**src/rtl/vgahdmi_pkg.sv**
```systemverilog
// Shared definitions for the vgahdmi framebuffer generator: pipeline control word,
// raster arithmetic, BPP legality and the DVI control symbols used by the TMDS encoders.
package vgahdmi_pkg;

    localparam logic [9:0] TMDS_CTRL_00 = 10'b1101010100;
    localparam logic [9:0] TMDS_CTRL_01 = 10'b0010101011;
    localparam logic [9:0] TMDS_CTRL_10 = 10'b0101010100;
    localparam logic [9:0] TMDS_CTRL_11 = 10'b1010101011;

    // Per-pixel control bits carried alongside the fetch pipeline
    typedef struct packed {
        logic hs;
        logic vs;
        logic de;
        logic vb;
        logic load;
        logic adv;
    } vga_ctl_t;

    function automatic int raster_total(input int vis, input int front, input int sync, input int back);
        return vis + front + sync + back;
    endfunction

    function automatic bit bpp_legal(input int bpp);
        return (bpp == 1) || (bpp == 2) || (bpp == 4) || (bpp == 8);
    endfunction

    // Index is {c1, c0}
    function automatic logic [9:0] tmds_ctrl(input logic [1:0] c);
        case (c)
            2'b00:   return TMDS_CTRL_00;
            2'b01:   return TMDS_CTRL_01;
            2'b10:   return TMDS_CTRL_10;
            default: return TMDS_CTRL_11;
        endcase
    endfunction

endpackage

```
**src/rtl/vgahdmi_tmds_enc.sv**
```systemverilog
// One DVI 1.0 TMDS 8b/10b channel encoder with running-disparity DC balancing.
// Only instantiated when VGAHDMI_TMDS_EN is defined.
module vgahdmi_tmds_enc
    import vgahdmi_pkg::*;
(
    input  logic       clk_pixel,
    input  logic       reset_n,
    input  logic [7:0] data,
    input  logic       de,
    input  logic [1:0] ctrl,
    output logic [9:0] tmds
);

    logic [3:0]        n1_data;
    logic [3:0]        n1_qm;
    logic              use_xnor;
    logic              acc;
    logic [8:0]        q_m;
    logic signed [5:0] bal;
    logic signed [5:0] disp_q, disp_d;
    logic [9:0]        tmds_q, tmds_d;

    always_comb begin
        n1_data = '0;
        for (int i = 0; i < 8; i++) n1_data = n1_data + 4'(data[i]);
        use_xnor = (n1_data > 4'd4) || ((n1_data == 4'd4) && !data[0]);

        q_m = '0;
        acc = data[0];
        q_m[0] = acc;
        for (int i = 1; i < 8; i++) begin
            acc = use_xnor ? ~(acc ^ data[i]) : (acc ^ data[i]);
            q_m[i] = acc;
        end
        q_m[8] = !use_xnor;

        n1_qm = '0;
        for (int i = 0; i < 8; i++) n1_qm = n1_qm + 4'(q_m[i]);
        // ones minus zeros of the 8 data bits = 2*n1 - 8
        bal = $signed({1'b0, n1_qm, 1'b0}) - 6'sd8;

        disp_d = disp_q;
        tmds_d = tmds_q;
        if (!de) begin
            disp_d = '0;
            tmds_d = tmds_ctrl(ctrl);
        end else if ((disp_q == 6'sd0) || (bal == 6'sd0)) begin
            tmds_d = {~q_m[8], q_m[8], q_m[8] ? q_m[7:0] : ~q_m[7:0]};
            disp_d = q_m[8] ? (disp_q + bal) : (disp_q - bal);
        end else if (((disp_q > 6'sd0) && (bal > 6'sd0)) || ((disp_q < 6'sd0) && (bal < 6'sd0))) begin
            tmds_d = {1'b1, q_m[8], ~q_m[7:0]};
            disp_d = disp_q + (q_m[8] ? 6'sd2 : 6'sd0) - bal;
        end else begin
            tmds_d = {1'b0, q_m[8], q_m[7:0]};
            disp_d = disp_q - (q_m[8] ? 6'sd0 : 6'sd2) + bal;
        end
    end

    always_ff @(posedge clk_pixel or negedge reset_n) begin
        if (!reset_n) begin
            disp_q <= '0;
            tmds_q <= '0;
        end else begin
            disp_q <= disp_d;
            tmds_q <= tmds_d;
        end
    end

    assign tmds = tmds_q;

endmodule

```
**src/rtl/vgahdmi_fb.sv**
```systemverilog
// vgahdmi_fb: programmable-timing framebuffer video generator, 1/2/4/8 bpp, optional X/Y doubling.
// Define VGAHDMI_TMDS_EN to add the parallel DVI TMDS word outputs tmds_r/tmds_g/tmds_b.
module vgahdmi_fb
    import vgahdmi_pkg::*;
#(
    parameter int H_VISIBLE = 640,
    parameter int H_FRONT   = 16,
    parameter int H_SYNC    = 96,
    parameter int H_BACK    = 48,
    parameter int V_VISIBLE = 480,
    parameter int V_FRONT   = 10,
    parameter int V_SYNC    = 2,
    parameter int V_BACK    = 33,
    parameter int SYNC_POL  = 1,
    parameter int BPP       = 1,
    parameter int DBL_X     = 0,
    parameter int DBL_Y     = 0,
    parameter int ADDR_W    = 16
) (
    input  logic              clk_pixel,
    input  logic              reset_n,
    output logic [ADDR_W-1:0] dispAddr,
    input  logic [7:0]        dispData,
    output logic [7:0]        vga_r,
    output logic [7:0]        vga_g,
    output logic [7:0]        vga_b,
    output logic              vga_de,
    output logic              vga_hsync,
    output logic              vga_vsync,
    output logic              vblank_pulse
`ifdef VGAHDMI_TMDS_EN
    ,
    output logic [9:0]        tmds_r,
    output logic [9:0]        tmds_g,
    output logic [9:0]        tmds_b
`endif
);

    localparam int   H_TOTAL   = raster_total(H_VISIBLE, H_FRONT, H_SYNC, H_BACK);
    localparam int   V_TOTAL   = raster_total(V_VISIBLE, V_FRONT, V_SYNC, V_BACK);
    localparam int   XW        = $clog2(H_TOTAL);
    localparam int   YW        = $clog2(V_TOTAL);
    localparam int   PPB       = bpp_legal(BPP) ? (8 / BPP) : 1;
    localparam int   PPB_LOG2  = $clog2(PPB);
    localparam int   STRIDE    = (H_VISIBLE >> DBL_X) / PPB;
    localparam bit   PARAM_OK  = bpp_legal(BPP) && (((H_VISIBLE >> DBL_X) % PPB) == 0);
    localparam logic SYNC_IDLE = (SYNC_POL == 0);

    generate
        if (!PARAM_OK) begin : g_param_check
            $error("vgahdmi_fb: BPP must be 1/2/4/8 and H_VISIBLE>>DBL_X a multiple of 8/BPP");
        end
    endgenerate

    logic [XW-1:0]     x_q, x_d;
    logic [YW-1:0]     y_q, y_d;
    logic [ADDR_W-1:0] line_base_q, line_base_d;
    logic [ADDR_W-1:0] disp_addr_q, disp_addr_d;
    vga_ctl_t          ctl1_q, ctl1_d, ctl2_q, ctl2_d;
    logic [7:0]        shift_q, shift_d;
    logic [23:0]       rgb_q, rgb_d;
    logic              de_q, de_d, hs_q, hs_d, vs_q, vs_d, vb_q, vb_d;

    logic              x_last, y_last, y_vis, first_clk, y_grp_last, grp_start;
    logic [XW-1:0]     fb_x;

    // Stage 1: raster counters, line base, fetch address and per-pixel control
    always_comb begin
        x_last     = (32'(x_q) == 32'(H_TOTAL - 1));
        y_last     = (32'(y_q) == 32'(V_TOTAL - 1));
        y_vis      = (32'(y_q) < 32'(V_VISIBLE));
        fb_x       = x_q >> DBL_X;
        first_clk  = (DBL_X == 0) || !x_q[0];
        y_grp_last = (DBL_Y == 0) || y_q[0];

        ctl1_d    = '0;
        ctl1_d.hs = (32'(x_q) >= 32'(H_VISIBLE + H_FRONT)) && (32'(x_q) < 32'(H_VISIBLE + H_FRONT + H_SYNC));
        ctl1_d.vs = (32'(y_q) >= 32'(V_VISIBLE + V_FRONT)) && (32'(y_q) < 32'(V_VISIBLE + V_FRONT + V_SYNC));
        ctl1_d.de = (32'(x_q) < 32'(H_VISIBLE)) && y_vis;
        ctl1_d.vb = (x_q == '0) && (32'(y_q) == 32'(V_VISIBLE));
        grp_start   = ctl1_d.de && first_clk && ((fb_x & XW'(PPB - 1)) == '0);
        ctl1_d.load = grp_start;
        ctl1_d.adv  = ctl1_d.de && first_clk && !grp_start;

        x_d = x_last ? '0 : x_q + XW'(1);
        y_d = y_q;
        if (x_last) y_d = y_last ? '0 : y_q + YW'(1);

        line_base_d = line_base_q;
        if (x_last) begin
            if (y_last)
                line_base_d = '0;
            else if (y_grp_last && y_vis)
                line_base_d = line_base_q + ADDR_W'(STRIDE);
        end

        disp_addr_d = disp_addr_q;
        if (!y_vis)
            disp_addr_d = '0;
        else if (grp_start)
            disp_addr_d = line_base_q + ADDR_W'(fb_x >> PPB_LOG2);
    end

    // Stages 2/3: dispData is valid while ctl2 holds the matching control word,
    // so the unpacked pixel feeds the output registers directly from shift_d.
    always_comb begin
        ctl2_d = ctl1_q;

        shift_d = shift_q;
        if (ctl2_q.load)
            shift_d = dispData;
        else if (ctl2_q.adv)
            shift_d = shift_q >> BPP;

        case (BPP)
            1:       rgb_d = {24{shift_d[0]}};
            2:       rgb_d = {3{{4{shift_d[1:0]}}}};
            4:       rgb_d = {3{{2{shift_d[3:0]}}}};
            default: rgb_d = {shift_d[7:5], shift_d[7:5], shift_d[7:6],
                              shift_d[4:2], shift_d[4:2], shift_d[4:3],
                              {4{shift_d[1:0]}}};
        endcase
        if (!ctl2_q.de) rgb_d = '0;

        de_d = ctl2_q.de;
        hs_d = ctl2_q.hs ^ SYNC_IDLE;
        vs_d = ctl2_q.vs ^ SYNC_IDLE;
        vb_d = ctl2_q.vb;
    end

    always_ff @(posedge clk_pixel or negedge reset_n) begin
        if (!reset_n) begin
            x_q         <= '0;
            y_q         <= '0;
            line_base_q <= '0;
            disp_addr_q <= '0;
            ctl1_q      <= '0;
            ctl2_q      <= '0;
            shift_q     <= '0;
            rgb_q       <= '0;
            de_q        <= 1'b0;
            hs_q        <= SYNC_IDLE;
            vs_q        <= SYNC_IDLE;
            vb_q        <= 1'b0;
        end else begin
            x_q         <= x_d;
            y_q         <= y_d;
            line_base_q <= line_base_d;
            disp_addr_q <= disp_addr_d;
            ctl1_q      <= ctl1_d;
            ctl2_q      <= ctl2_d;
            shift_q     <= shift_d;
            rgb_q       <= rgb_d;
            de_q        <= de_d;
            hs_q        <= hs_d;
            vs_q        <= vs_d;
            vb_q        <= vb_d;
        end
    end

    assign dispAddr     = disp_addr_q;
    assign vga_r        = rgb_q[23:16];
    assign vga_g        = rgb_q[15:8];
    assign vga_b        = rgb_q[7:0];
    assign vga_de       = de_q;
    assign vga_hsync    = hs_q;
    assign vga_vsync    = vs_q;
    assign vblank_pulse = vb_q;

`ifdef VGAHDMI_TMDS_EN
    vgahdmi_tmds_enc u_enc_r (
        .clk_pixel (clk_pixel),
        .reset_n   (reset_n),
        .data      (rgb_q[23:16]),
        .de        (de_q),
        .ctrl      (2'b00),
        .tmds      (tmds_r)
    );

    vgahdmi_tmds_enc u_enc_g (
        .clk_pixel (clk_pixel),
        .reset_n   (reset_n),
        .data      (rgb_q[15:8]),
        .de        (de_q),
        .ctrl      (2'b00),
        .tmds      (tmds_g)
    );

    vgahdmi_tmds_enc u_enc_b (
        .clk_pixel (clk_pixel),
        .reset_n   (reset_n),
        .data      (rgb_q[7:0]),
        .de        (de_q),
        .ctrl      ({vs_q, hs_q}),
        .tmds      (tmds_b)
    );
`endif

endmodule

```
**config.mk**
```make
export PLATFORM = ihp-sg13g2
export DESIGN_NAME = vgahdmi_fb
export DESIGN_NICKNAME = d
export VERILOG_FILES = /design/src/rtl/vgahdmi_pkg.sv /design/src/rtl/vgahdmi_tmds_enc.sv /design/src/rtl/vgahdmi_fb.sv
export SDC_FILE = /design/constraint.sdc
export NUM_CORES = 1
export LEC_CHECK = 0
export ABC_AREA = 1
export BUFFER_PORTS_ARGS = -buffer_cell sg13g2_buf_4
export CAP_MARGIN = 10
export CELL_PAD_IN_SITES_DETAIL_PLACEMENT = 1
export CELL_PAD_IN_SITES_GLOBAL_PLACEMENT = 1
export CORE_AREA = 18 18 143 146
export CTS_BUF_LIST = sg13g2_buf_8 sg13g2_buf_16
export DETAILED_ROUTE_END_ITERATION = 12
export DIE_AREA = 0 0 161 164
export PLACE_DENSITY_LB_ADDON = 0.1
export SKIP_LAST_GASP = 1
export SYNTH_ARGS = -nofsm -noshare
export SYNTH_HDL_FRONTEND = slang
export SYNTH_SLANG_ARGS = --single-unit
```
**constraint.sdc**
```tcl
create_clock -name clk_pixel -period 1.2 [get_ports clk_pixel]
set_input_delay 0.12 -clock clk_pixel [delete_from_list [all_inputs] [get_ports clk_pixel]]
set_output_delay 0.12 -clock clk_pixel [all_outputs]
set_load 0.01 [all_outputs]
```
==> results of run 1 <==
-- synth_stat cells --
library cell,n,share of area
nand2_1,85,0.10
nand3b_1,1,0.0021
nor2_2,1,0.0018
a21oi_1,14,0.021
nand4_1,6,0.011
and3_1,1,0.0021
xor2_1,4,0.0095
inv_2,1,0.0012
dfrbpq_1,73,0.58
nor3_2,2,0.0053
o21ai_1,27,0.040
buf_1,26,0.031
nand2_2,2,0.0036
inv_1,42,0.037
nand2b_1,6,0.0089
inv_4,1,0.0018
xnor2_1,8,0.019
nand3_1,27,0.040
and2_1,3,0.0044
a21o_1,2,0.0041
a22oi_1,1,0.0018
nor2_1,28,0.033
nor2b_1,9,0.013
nor3_1,11,0.016
buf_2,1,0.0015
nor4_1,4,0.0071
-- sequential cells by signal, indices dropped and copies added (netlist names), 2 cells and up --
signal and cells:
line_base_q 12, ctl1_q 6, y_q 10, fb_x 10
shift_q 8, dispAddr 16, ctl2_q 2
-- cell type report --
class / count / area (um^2) / share of cell area
flip-flops and latches: 73 / 3580 / 0.427
multi-input cells: 242 / 2200 / 0.262
repair buffers: 144 / 1570 / 0.188
clock buffers: 17 / 749 / 0.0893
inverters: 44 / 249 / 0.0296
clock inverters: 7 / 38.1 / 0.00454
-- what timing repair did --
action                                  4_1_cts  5_1_grt
gates cloned                                  0        0
setup buffers                                 3       15
gates resized for setup                       5       27
endpoints found under the setup margin        7       35
pin swaps                                     3       14
-- through the flow --
stage                util  cells  setup slack (ns)  total power [uW]  instance area [um^2]
finish              0.541    527           -0.0234              6230                  8390
detailed placement  0.472    485           -0.0241              3410                  7310
floorplan               -    386            0.0431              3310                  6130
global route        0.541    527            -0.154              6390                  8390
global placement    0.472    485            0.0105              3410                  7310
CTS                 0.525    512          -0.00896              6280                  8140
-- per-layer routing --
layer   vias up  GRT usage  routed length, um  part of all wire
Metal4        0          0                 44            0.0036
Metal2     1333      0.175               7160              0.58
Metal5        -          0                  0                 0
Metal3        7     0.0986               5180              0.42
Metal1     1564          -                  -                 -
-- worst max-delay path: cells and delay by family (launching register included) --
kind	cells	cell delay, ns
buffers and inverters	2	0.24
DFF	1	0.19
and+or+nand+nor	6	0.68
-- report_power, final --
part           internal [uW]  switching [uW]
Combinational           64.1            63.8
Sequential              3250            1.80
Clock                   2010             839
Total                   5330             904
-- kinds of logic after synthesis --
family / synth area share
flops: 0.583
buf+inv: 0.0725
simple gates: 0.249
xor+xnor: 0.0284
compound gates: 0.0666
-- how the worst max path moves through the flow --
stage	slack [ns]	endpoint	from	depth (start not counted)
6_report	-0.02	y_q[8]	fb_x[0]	8
5_1_grt	-0.15	y_q[8]	fb_x[0]	8
4_1_cts	-0.009	line_base_q[10]	fb_x[2]	7
3_5_place_dp	-0.02	line_base_q[9]	fb_x[7]	9
3_3_place_gp	0.01	line_base_q[9]	fb_x[7]	9
2_1_floorplan	0.04	line_base_q[14]	fb_x[0]	7
==> metrics.md, run 1 <==
| Metric | Value |
|---|---|
| Status | finished, violations left |
| Failing checks | fanout limit, setup timing |
| Syn avg cell area | 15.9 um^2 |
| Vias in the first global route | 3056 |
| Post-route antenna net violation count | 0 |
| Antenna cells | 0 |
| Fin crit share | 1.02 |
| Syn nets | 396 |
| Final #Nets | 532 |
| Hold Crit Class | in -> reg |
| Drt via density | 5.51 |
| Largest net degree at the start of global routing | 17 |
| Syn-to-layout area delta | 36.9% |
| Final Hold Fails | 0 |
| Final setup vio count | 1 |
| Slew HR | 0.878 |
| Number of fill cells | 1042 |
| Worst Max-Slew Pin Slew | 0.305 ns |
| Final GP Congestion | 0.446 |
| Clock slew at reported path FFs | 0.03 ns |
| Hold_ws | 0.0331 ns |
| Crit path DAT | 1.39 ns |
| Setup crit start kind | flop |
| Final HPWL DP | 9.61 mm |
| Most common cell after layout, fill and taps aside | nand2_1 |
| Hold endpoint | shift_q[7] |
| Maximum clock path buffer count | 2 |
| Crit. End Element | flop |
| Most frequent cells in the layout | nand2_1 (80), buf_1 (71), dfrbpq_1 (69) |
| Cell variety after synth | 26 |
| Yosys warnings | 1 |
| Post-Syn Instances | 386 |
| Critical R2R Launch | fb_x[0] |
| Critical-path maximum fanout | 4 |
| PwrDens | 742 nW/um^2 |
| Critical path class | reg -> reg |
| IR drop worst, VDD | 18.4 mV |
| Worst skew pair latency | 0.29 ns |
| Hold Path Cell Cnt | 2 |
| Routed length per instance | 23.5 um |
| IO Pins | 54 |
| Worst setup margin | -0.0234 ns |
| Max-slew violations | 0 |
| Initial Util | 0.395 |
| Worst-path cell chain | nand3_1, nor3_2, buf_1, nand4_1, buf_2, nor3_2, nand3b_1, nand2_1 |
| Hold_sp | dispData[7] |
| Sequential fraction of the synthesis area | 0.583 |
| Hold buffer count at cts | 0 |
| RSZ-0062 raised after global routing | true |
| Post-layout min period | 1.22 ns |
| Clock skew | 0.00365 ns |
| Die ar. | 26400 um^2 |
| Vias after detailed routing | 2904 |
| N_taps | 0 |
| Maximum clock frequency | 817 MHz |
| Register-to-Register Path Depth | 8 |
| H-tree level count | 4 |
| Initial DRC count | 117 |
| Port Buffers | 53 |
| Die X | 161 um |
| R2R setup slack | -0.02 ns |
| CTS tree | done |
| Clock Root Buffer | buf_8 |
| Max incr delay on CP | 0.19 ns |
| Sink Count | 73 |
| Setup tns final | -0.0234 ns |
| Total grt overflow | 0 |
| Site row count | 33 |
| DR DRC count | 0 |
| Post-Route WL | 12.4 mm |
| Crit path max-delay cell type | dfrbpq_2 |
| CP required | 1.37 ns |
| First-pass GRT wire length | 19.5 mm |
| Core area | 15500 um^2 |
| Pins over their fanout limit | 1 |
| Max-cap violations | 0 |
| LEAKAGE | 0.453 uW |
| Pre-Repair DR Iteration Count | 4 |
| Cts bufs inserted | 17 |
| Critical R2R Capture | y_q[8] |
| Die Y | 164 um |
| Count of state elements after synthesis | 73 |
| GRT Total Usage | 0.0659 |
| Fraction of layout cells with a size suffix above 1 | 0.228 |
| Initial antenna violation count | 0 |
| Most used cell along the critical path | nor3_2 |
| Mapped cell area | 6130 um^2 |
(Power assumes the default switching activity.)
==> run 2: changes to the inputs <==
- ABC_AREA: 1 -> unset
- CORE_AREA: 18 18 143 146 -> 18 18 144 147
- DIE_AREA: 0 0 161 164 -> 0 0 162 165
==> metrics.md, run 2 <==
| Metric | Value |
|---|---|
| Setup crit start kind | flop |
| IR drop worst, VDD | 13.0 mV (-29%) |
| Max reg flops | 16 (unchanged) |
| Pre-Repair DR Iteration Count | 4 (unchanged) |
| Count of state elements after synthesis | 73 (unchanged) |
| Sink Count | 73 (unchanged) |
| Most common cell after layout, fill and taps aside | dfrbpq_1 |
| Crit. End Element | flop |
| Area contributors post-synth | dfrbpq_1 (56%), o21ai_1 (6.6%), xnor2_1 (5.0%), nand2_1 (4.4%), buf_1 (3.8%) |
| Area of the multi-input gates | 2340 um^2 (+6.4%) |
| Tot Pwr | 6240 uW (+0.12%) |
| Site row count | 33 (unchanged) |
| Largest area contributor in the netlist | dfrbpq_1 |
| Vias after detailed routing | 2825 (-2.7%) |
| Pre-CTS setup slack | -0.0417 ns (-0.0176 ns) |
| Initial antenna violation count | 0 (unchanged) |
| Status | finished, violations left |
| Sequential fraction of the synthesis area | 0.564 (-0.0190) |
| Register area | 3580 um^2 (-0.10%) |
| Die Y | 165 um (+0.61%) |
| Failing checks | fanout limit |
| Slew HR | 0.895 (+0.0171) |
| GRT Total Usage | 0.0633 (-0.00254) |
| Drt via density | 5.85 (+6.1%) |
| Clock Root Buffer | buf_8 |
| Max-cap violations | 0 (unchanged) |
| Syn-to-layout area delta | 32.4% |
| Most numerous cell in the Yosys netlist | dfrbpq_1 |
| R2R setup slack | 0.05 ns (+0.07 ns) |
| Cell variety after synth | 31 (+19%) |
| Critical-path maximum fanout | 8 (+4) |
| Total grt overflow | 0 (unchanged) |
| PwrDens | 744 nW/um^2 (+0.19%) |
| Hold Crit Class | in -> reg |
| Max-slew violations | 0 (unchanged) |
| Clock slew at reported path FFs | 0.03 ns (about the same) |
| Core area | 15700 um^2 (+1.2%) |
| Die ar. | 26700 um^2 (+1.2%) |
| Most frequent cells in the layout | dfrbpq_1 (71), buf_4 (57), buf_1 (57) |
| Hold Path Cell Cnt | 3 (+1) |
| Yosys warnings | 1 (unchanged) |
| LEAKAGE | 0.478 uW (+5.4%) |
| N_taps | 0 (unchanged) |
| Hold_ws | 0.0355 ns (+0.00244 ns) |
| Cts bufs inserted | 17 (unchanged) |
| Post-route antenna net violation count | 0 (unchanged) |
| Ys flop type | dfrbpq_1 |
| Final HPWL DP | 8.88 mm (-7.6%) |
| Mapped cell area | 6340 um^2 (+3.4%) |
| Worst skew pair latency | 0.29 ns (about the same) |
| Hold endpoint | shift_q[7] |
| Syn avg cell area | 17.5 um^2 (+10%) |
| CP required | 1.38 ns (about the same) |
| Register-to-Register Path Depth | 7 (-1) |
| Setup tns final | 0 ns (+0.0234 ns) |
| Largest net degree at the start of global routing | 17 (unchanged) |
| Pins over their fanout limit | 1 (unchanged) |
| Crit path DAT | 1.32 ns (-0.07 ns) |
| Initial DRC count | 97 (-17%) |
| H-tree level count | 4 (unchanged) |
| Final Instance Area | 8390 um^2 (about the same) |
| Number of fill cells | 1001 (-3.9%) |
| Post-layout min period | 1.15 ns (-0.0746 ns) |
| First-pass GRT wire length | 19.2 mm (-1.9%) |
| Clock skew | 0.00515 ns (+0.00150 ns) |
| Vias in the first global route | 3007 (-1.6%) |
| Initial Util | 0.404 (+0.00866) |
| Hold_sp | dispData[7] |
| Antenna cells | 0 (unchanged) |
| Post-Syn Instances | 362 (-6.2%) |
| Critical path class | reg -> reg |
| Final #Nets | 488 (-8.3%) |
| Maximum clock frequency | 870 MHz (+6.5%) |
| Final Hold Fails | 0 (unchanged) |
| Worst setup margin | 0.0512 ns (+0.0746 ns) |
| Area share of the largest cell type after synthesis | 0.564 (-0.0190) |
| Critical R2R Capture | dispAddr[11] |
| Routed length per instance | 24.8 um (+5.6%) |
| DR DRC count | 0 (unchanged) |
| Final GP Congestion | 0.453 (+1.6%) |
| Die X | 162 um (+0.62%) |
| Port Buffers | 53 (unchanged) |
| Placed inst area | 7330 um^2 (+0.27%) |
| Synth cell count leaders | dfrbpq_1 (73), o21ai_1 (46), nand2_1 (38) |
| RSZ-0062 raised after global routing | true |
| IO Pins | 54 (unchanged) |
| Maximum clock path buffer count | 2 (unchanged) |
| Post-Route WL | 12.0 mm (-3.3%) |
| Fin crit share | 0.957 (-0.0622) |
| Final setup vio count | 0 (-1) |
| Fraction of layout cells with a size suffix above 1 | 0.222 (-0.00617) |
| Syn nets | 372 (-6.1%) |
| Worst Max-Slew Pin Slew | 0.262 ns (-0.0428 ns) |
| CTS tree | done |
| Critical R2R Launch | fb_x[7] |
## run 2: through the flow
stage | std cells | utilization
after global placement | 442 | 0.467
after floorplan | 362 | -
after detailed placement | 442 | 0.467
final | 483 | 0.535
after global routing | 483 | 0.535
after CTS | 473 | 0.525
## run 2: repair_timing
item,4_1_cts,5_1_grt
gates cloned,0,0
setup buffers,0,10
hold endpoints to repair,7,0
resized for setup,3,18
hold buffers,7,0
pin swaps,0,11
endpoints found under the setup margin,18,26
## run 2: final cells by class
type                    count  area share
flip-flops and latches     73       0.427
clock inverters             7     0.00454
repair buffers            141       0.192
clock buffers              17      0.0893
multi-input cells         232       0.279
inverters                  13     0.00844
## run 2: worst max path at each step
| stage | start | endpoint | slack, ns |
|---|---|---|---|
| floorplan | y_q[5] | line_base_q[15] | 0.04 |
| global placement | fb_x[7] | dispAddr[11] | 0.005 |
| finish | fb_x[7] | dispAddr[11] | 0.05 |
| detailed placement | fb_x[7] | dispAddr[11] | -0.04 |
| global route | fb_x[7] | dispAddr[11] | -0.05 |
| CTS | fb_x[7] | dispAddr[11] | -0.0004 |
## run 2: kinds of logic after synthesis
group           share of synthesized area
xor+xnor                           0.0618
buf+inv                            0.0710
mux                               0.00286
compound gates                      0.128
flops                               0.564
simple gates                        0.172
## run 2: report_power, final
part	internal [uW]	switching, uW
Combinational	80.0	66.5
Sequential	3250	1.76
Clock	2010	829
## run 2: worst max-delay path, stage by stage (launching register included)
cell      delay (ns)
dfrbpq_2        0.20
buf_8           0.08
a21o_1          0.11
a221oi_1        0.18
buf_2           0.17
nand3b_1        0.10
xor2_1          0.13
o21ai_1         0.07
## run 2: per-layer routing
metal | GRT usage | routed length, um | vias to the layer above
Metal4 | 0 | 12 | 0
Metal2 | 0.161 | 6650 | 1294
Metal3 | 0.100 | 5330 | 7
Metal1 | - | - | 1524
Metal5 | 0 | 0 | -
==> run 3: changes to the inputs <==
- ABC_AREA: unset -> 1
- CORE_AREA: 18 18 144 147 -> 18 18 143 146
- DIE_AREA: 0 0 162 165 -> 0 0 161 164
- SKIP_LAST_GASP: 1 -> unset
==> metrics.md, run 3 (synthesized netlist as in run 1, its figures left out) <==
| Metric | Value |
|---|---|
| Max reg flops | 16 (unchanged) |
| Hold Crit Class | in -> reg |
| CP required | 1.37 ns (about the same) |
| IO Pins | 54 (unchanged) |
| Max-cap violations | 0 (unchanged) |
| IR drop worst, VDD | 18.4 mV (+41%) |
| Maximum clock frequency | 814 MHz (-6.5%) |
| Crit. End Element | flop |
| Clock skew | 0.00373 ns (-0.00142 ns) |
| Pre-CTS setup slack | -0.0241 ns (+0.0176 ns) |
| Clock Root Buffer | buf_8 |
| Final Hold Fails | 0 (unchanged) |
| Syn-to-layout area delta | 37.5% |
| Worst Max-Slew Pin Slew | 0.305 ns (+0.0428 ns) |
| Maximum clock path buffer count | 2 (unchanged) |
| Number of fill cells | 1039 (+3.8%) |
| Final GP Congestion | 0.446 (-1.5%) |
| Routed length per instance | 23.7 um (-4.7%) |
| Routing usage on Metal4 | 0 (unchanged) |
| Post-route core utilization | 0.543 (+0.00877) |
| Worst setup margin | -0.0285 ns (-0.0797 ns) |
| Failing checks | fanout limit, setup timing |
| Die ar. | 26400 um^2 (-1.2%) |
| Worst skew pair latency | 0.29 ns (about the same) |
| Placed inst area | 7310 um^2 (-0.27%) |
| H-tree level count | 4 (unchanged) |
| R2R setup slack | -0.03 ns (-0.08 ns) |
| Total grt overflow | 0 (unchanged) |
| LEAKAGE | 0.451 uW (-5.5%) |
| Most common cell after layout, fill and taps aside | nand2_1 |
| PwrDens | 739 nW/um^2 (-0.64%) |
| Max-slew violations | 0 (unchanged) |
| Site row count | 33 (unchanged) |
| Placed Instances | 485 (+9.7%) |
| Hold_sp | dispData[7] |
| First-pass GRT wire length | 19.5 mm (+1.9%) |
| Critical R2R Capture | y_q[8] |
| Hold endpoint | shift_q[7] |
| GRT busiest layer | Metal2 |
| Largest net degree at the start of global routing | 17 (unchanged) |
| Core area | 15500 um^2 (-1.1%) |
| Initial DRC count | 122 (+26%) |
| CTS tree | done |
| Grt Metal2 use | 0.175 (+0.0143) |
| Die X | 161 um (-0.62%) |
| Drt via density | 5.53 (-5.5%) |
| Post-route antenna net violation count | 0 (unchanged) |
| Most frequent cells in the layout | nand2_1 (80), buf_1 (70), dfrbpq_1 (69) |
| Cts bufs inserted | 17 (unchanged) |
| Initial Util | 0.395 (-0.00866) |
| Clock slew at reported path FFs | 0.03 ns (about the same) |
| Register-to-Register Path Depth | 8 (+1) |
| Pre-Repair DR Iteration Count | 4 (unchanged) |
| Hold Path Cell Cnt | 2 (-1) |
| Final setup vio count | 3 (+3) |
| Port Buffers | 53 (unchanged) |
| Critical R2R Launch | fb_x[0] |
| Sink Count | 73 (unchanged) |
| Crit path DAT | 1.40 ns (+0.08 ns) |
| N_taps | 0 (unchanged) |
| Fraction of layout cells with a size suffix above 1 | 0.237 (+0.0157) |
| RSZ-0062 raised after global routing | true |
| Critical path class | reg -> reg |
| Metal3 usage | 0.0986 (-0.00155) |
| Critical-path maximum fanout | 4 (-4) |
| Final Instance Area | 8430 um^2 (+0.48%) |
| Antenna cells | 0 (unchanged) |
| Status | finished, violations left |
| Post-layout min period | 1.23 ns (+0.0797 ns) |
| Final #Nets | 532 (+9.0%) |
| Die Y | 164 um (-0.61%) |
| Fin cells | 527 (+9.1%) |
| Slew HR | 0.878 (-0.0171) |
| Vias in the first global route | 3056 (+1.6%) |
| Fin crit share | 1.02 (+0.0664) |
| Setup crit start kind | flop |
| Vias after detailed routing | 2913 (+3.1%) |
| Final HPWL DP | 9.61 mm (+8.3%) |
| Post-Route WL | 12.5 mm (+4.0%) |
| Pins over their fanout limit | 1 (unchanged) |
| GRT Total Usage | 0.0659 (+0.00254) |
| DR DRC count | 0 (unchanged) |
| Initial antenna violation count | 0 (unchanged) |
| Hold_ws | 0.0330 ns (-0.00250 ns) |
==> run 3: changes by cell type in the layout (fill, tap and decap cells not counted), moves of 6 or more <==
| cell | delta |
|---|---|
| a21oi_1 | -12 |
| a22oi_1 | -12 |
| buf_1 | +13 |
| dlygate4sd3_1 | -7 |
| inv_1 | +28 |
| nand2_1 | +43 |
| nand2_2 | +6 |
| nand3_1 | +10 |
| nor2_1 | +13 |
| o21ai_1 | -19 |
| xnor2_1 | -14 |
==> run 3: cell type report <==
type	count	area [um^2]	share of cell area
clock buffer	17	749	0.0889
clock inverter	7	38.1	0.00452
inverter	44	249	0.0295
multi-input combinational	242	2220	0.263
sequential	73	3580	0.425
timing repair buffer	144	1590	0.189
==> run 3: worst max-delay path, cell delays in order, from the launching register on <==
cell      delay [ns]
dfrbpq_2        0.19
nand3_1         0.11
nor3_2          0.14
buf_1           0.11
nand4_1         0.11
buf_2           0.13
nor3_2          0.16
nand3b_1        0.13
nand2_1         0.05
==> run 3: power by group <==
| group | internal [uW] | switching (uW) | total, uW |
|---|---|---|---|
| clock network | 2010 | 837 | 2840 |
| logic | 64.1 | 63.5 | 128 |
| registers | 3250 | 1.80 | 3260 |
| total | 5330 | 902 | 6230 |
==> run 3: timing repair <==
action | in CTS | in global routing
gates cloned | 0 | 0
setup buffers | 3 | 15
resized for setup | 5 | 33
hold buffers | 0 | 0
hold endpoints to repair | 0 | 0
setup endpoints to repair | 7 | 35
pin swaps | 3 | 14
==> run 3: through the flow <==
stage	TNS [ns]	total power, uW
after floorplan	0	3310
after CTS	-0.0126	6280
after global routing	-1.74	6390
final	-0.0333	6230
after global placement	0	3410
after detailed placement	-0.0364	3410
==> run 3: worst max path at each step <==
| stage | start | to | slack, ns | depth (start not counted) |
|---|---|---|---|---|
| after floorplan | fb_x[0] | line_base_q[14] | 0.04 | 7 |
| after global placement | fb_x[7] | line_base_q[9] | 0.01 | 9 |
| after detailed placement | fb_x[7] | line_base_q[9] | -0.02 | 9 |
| after CTS | fb_x[2] | line_base_q[10] | -0.009 | 7 |
| after global routing | fb_x[0] | y_q[8] | -0.16 | 8 |
| final | fb_x[0] | y_q[8] | -0.03 | 8 |
==> run 3: routing by layer <==
layer	wire, um	vias up
Metal1	-	1569
Metal2	7220	1335
Metal4	41	0
Metal5	0	-
Metal3	5200	9
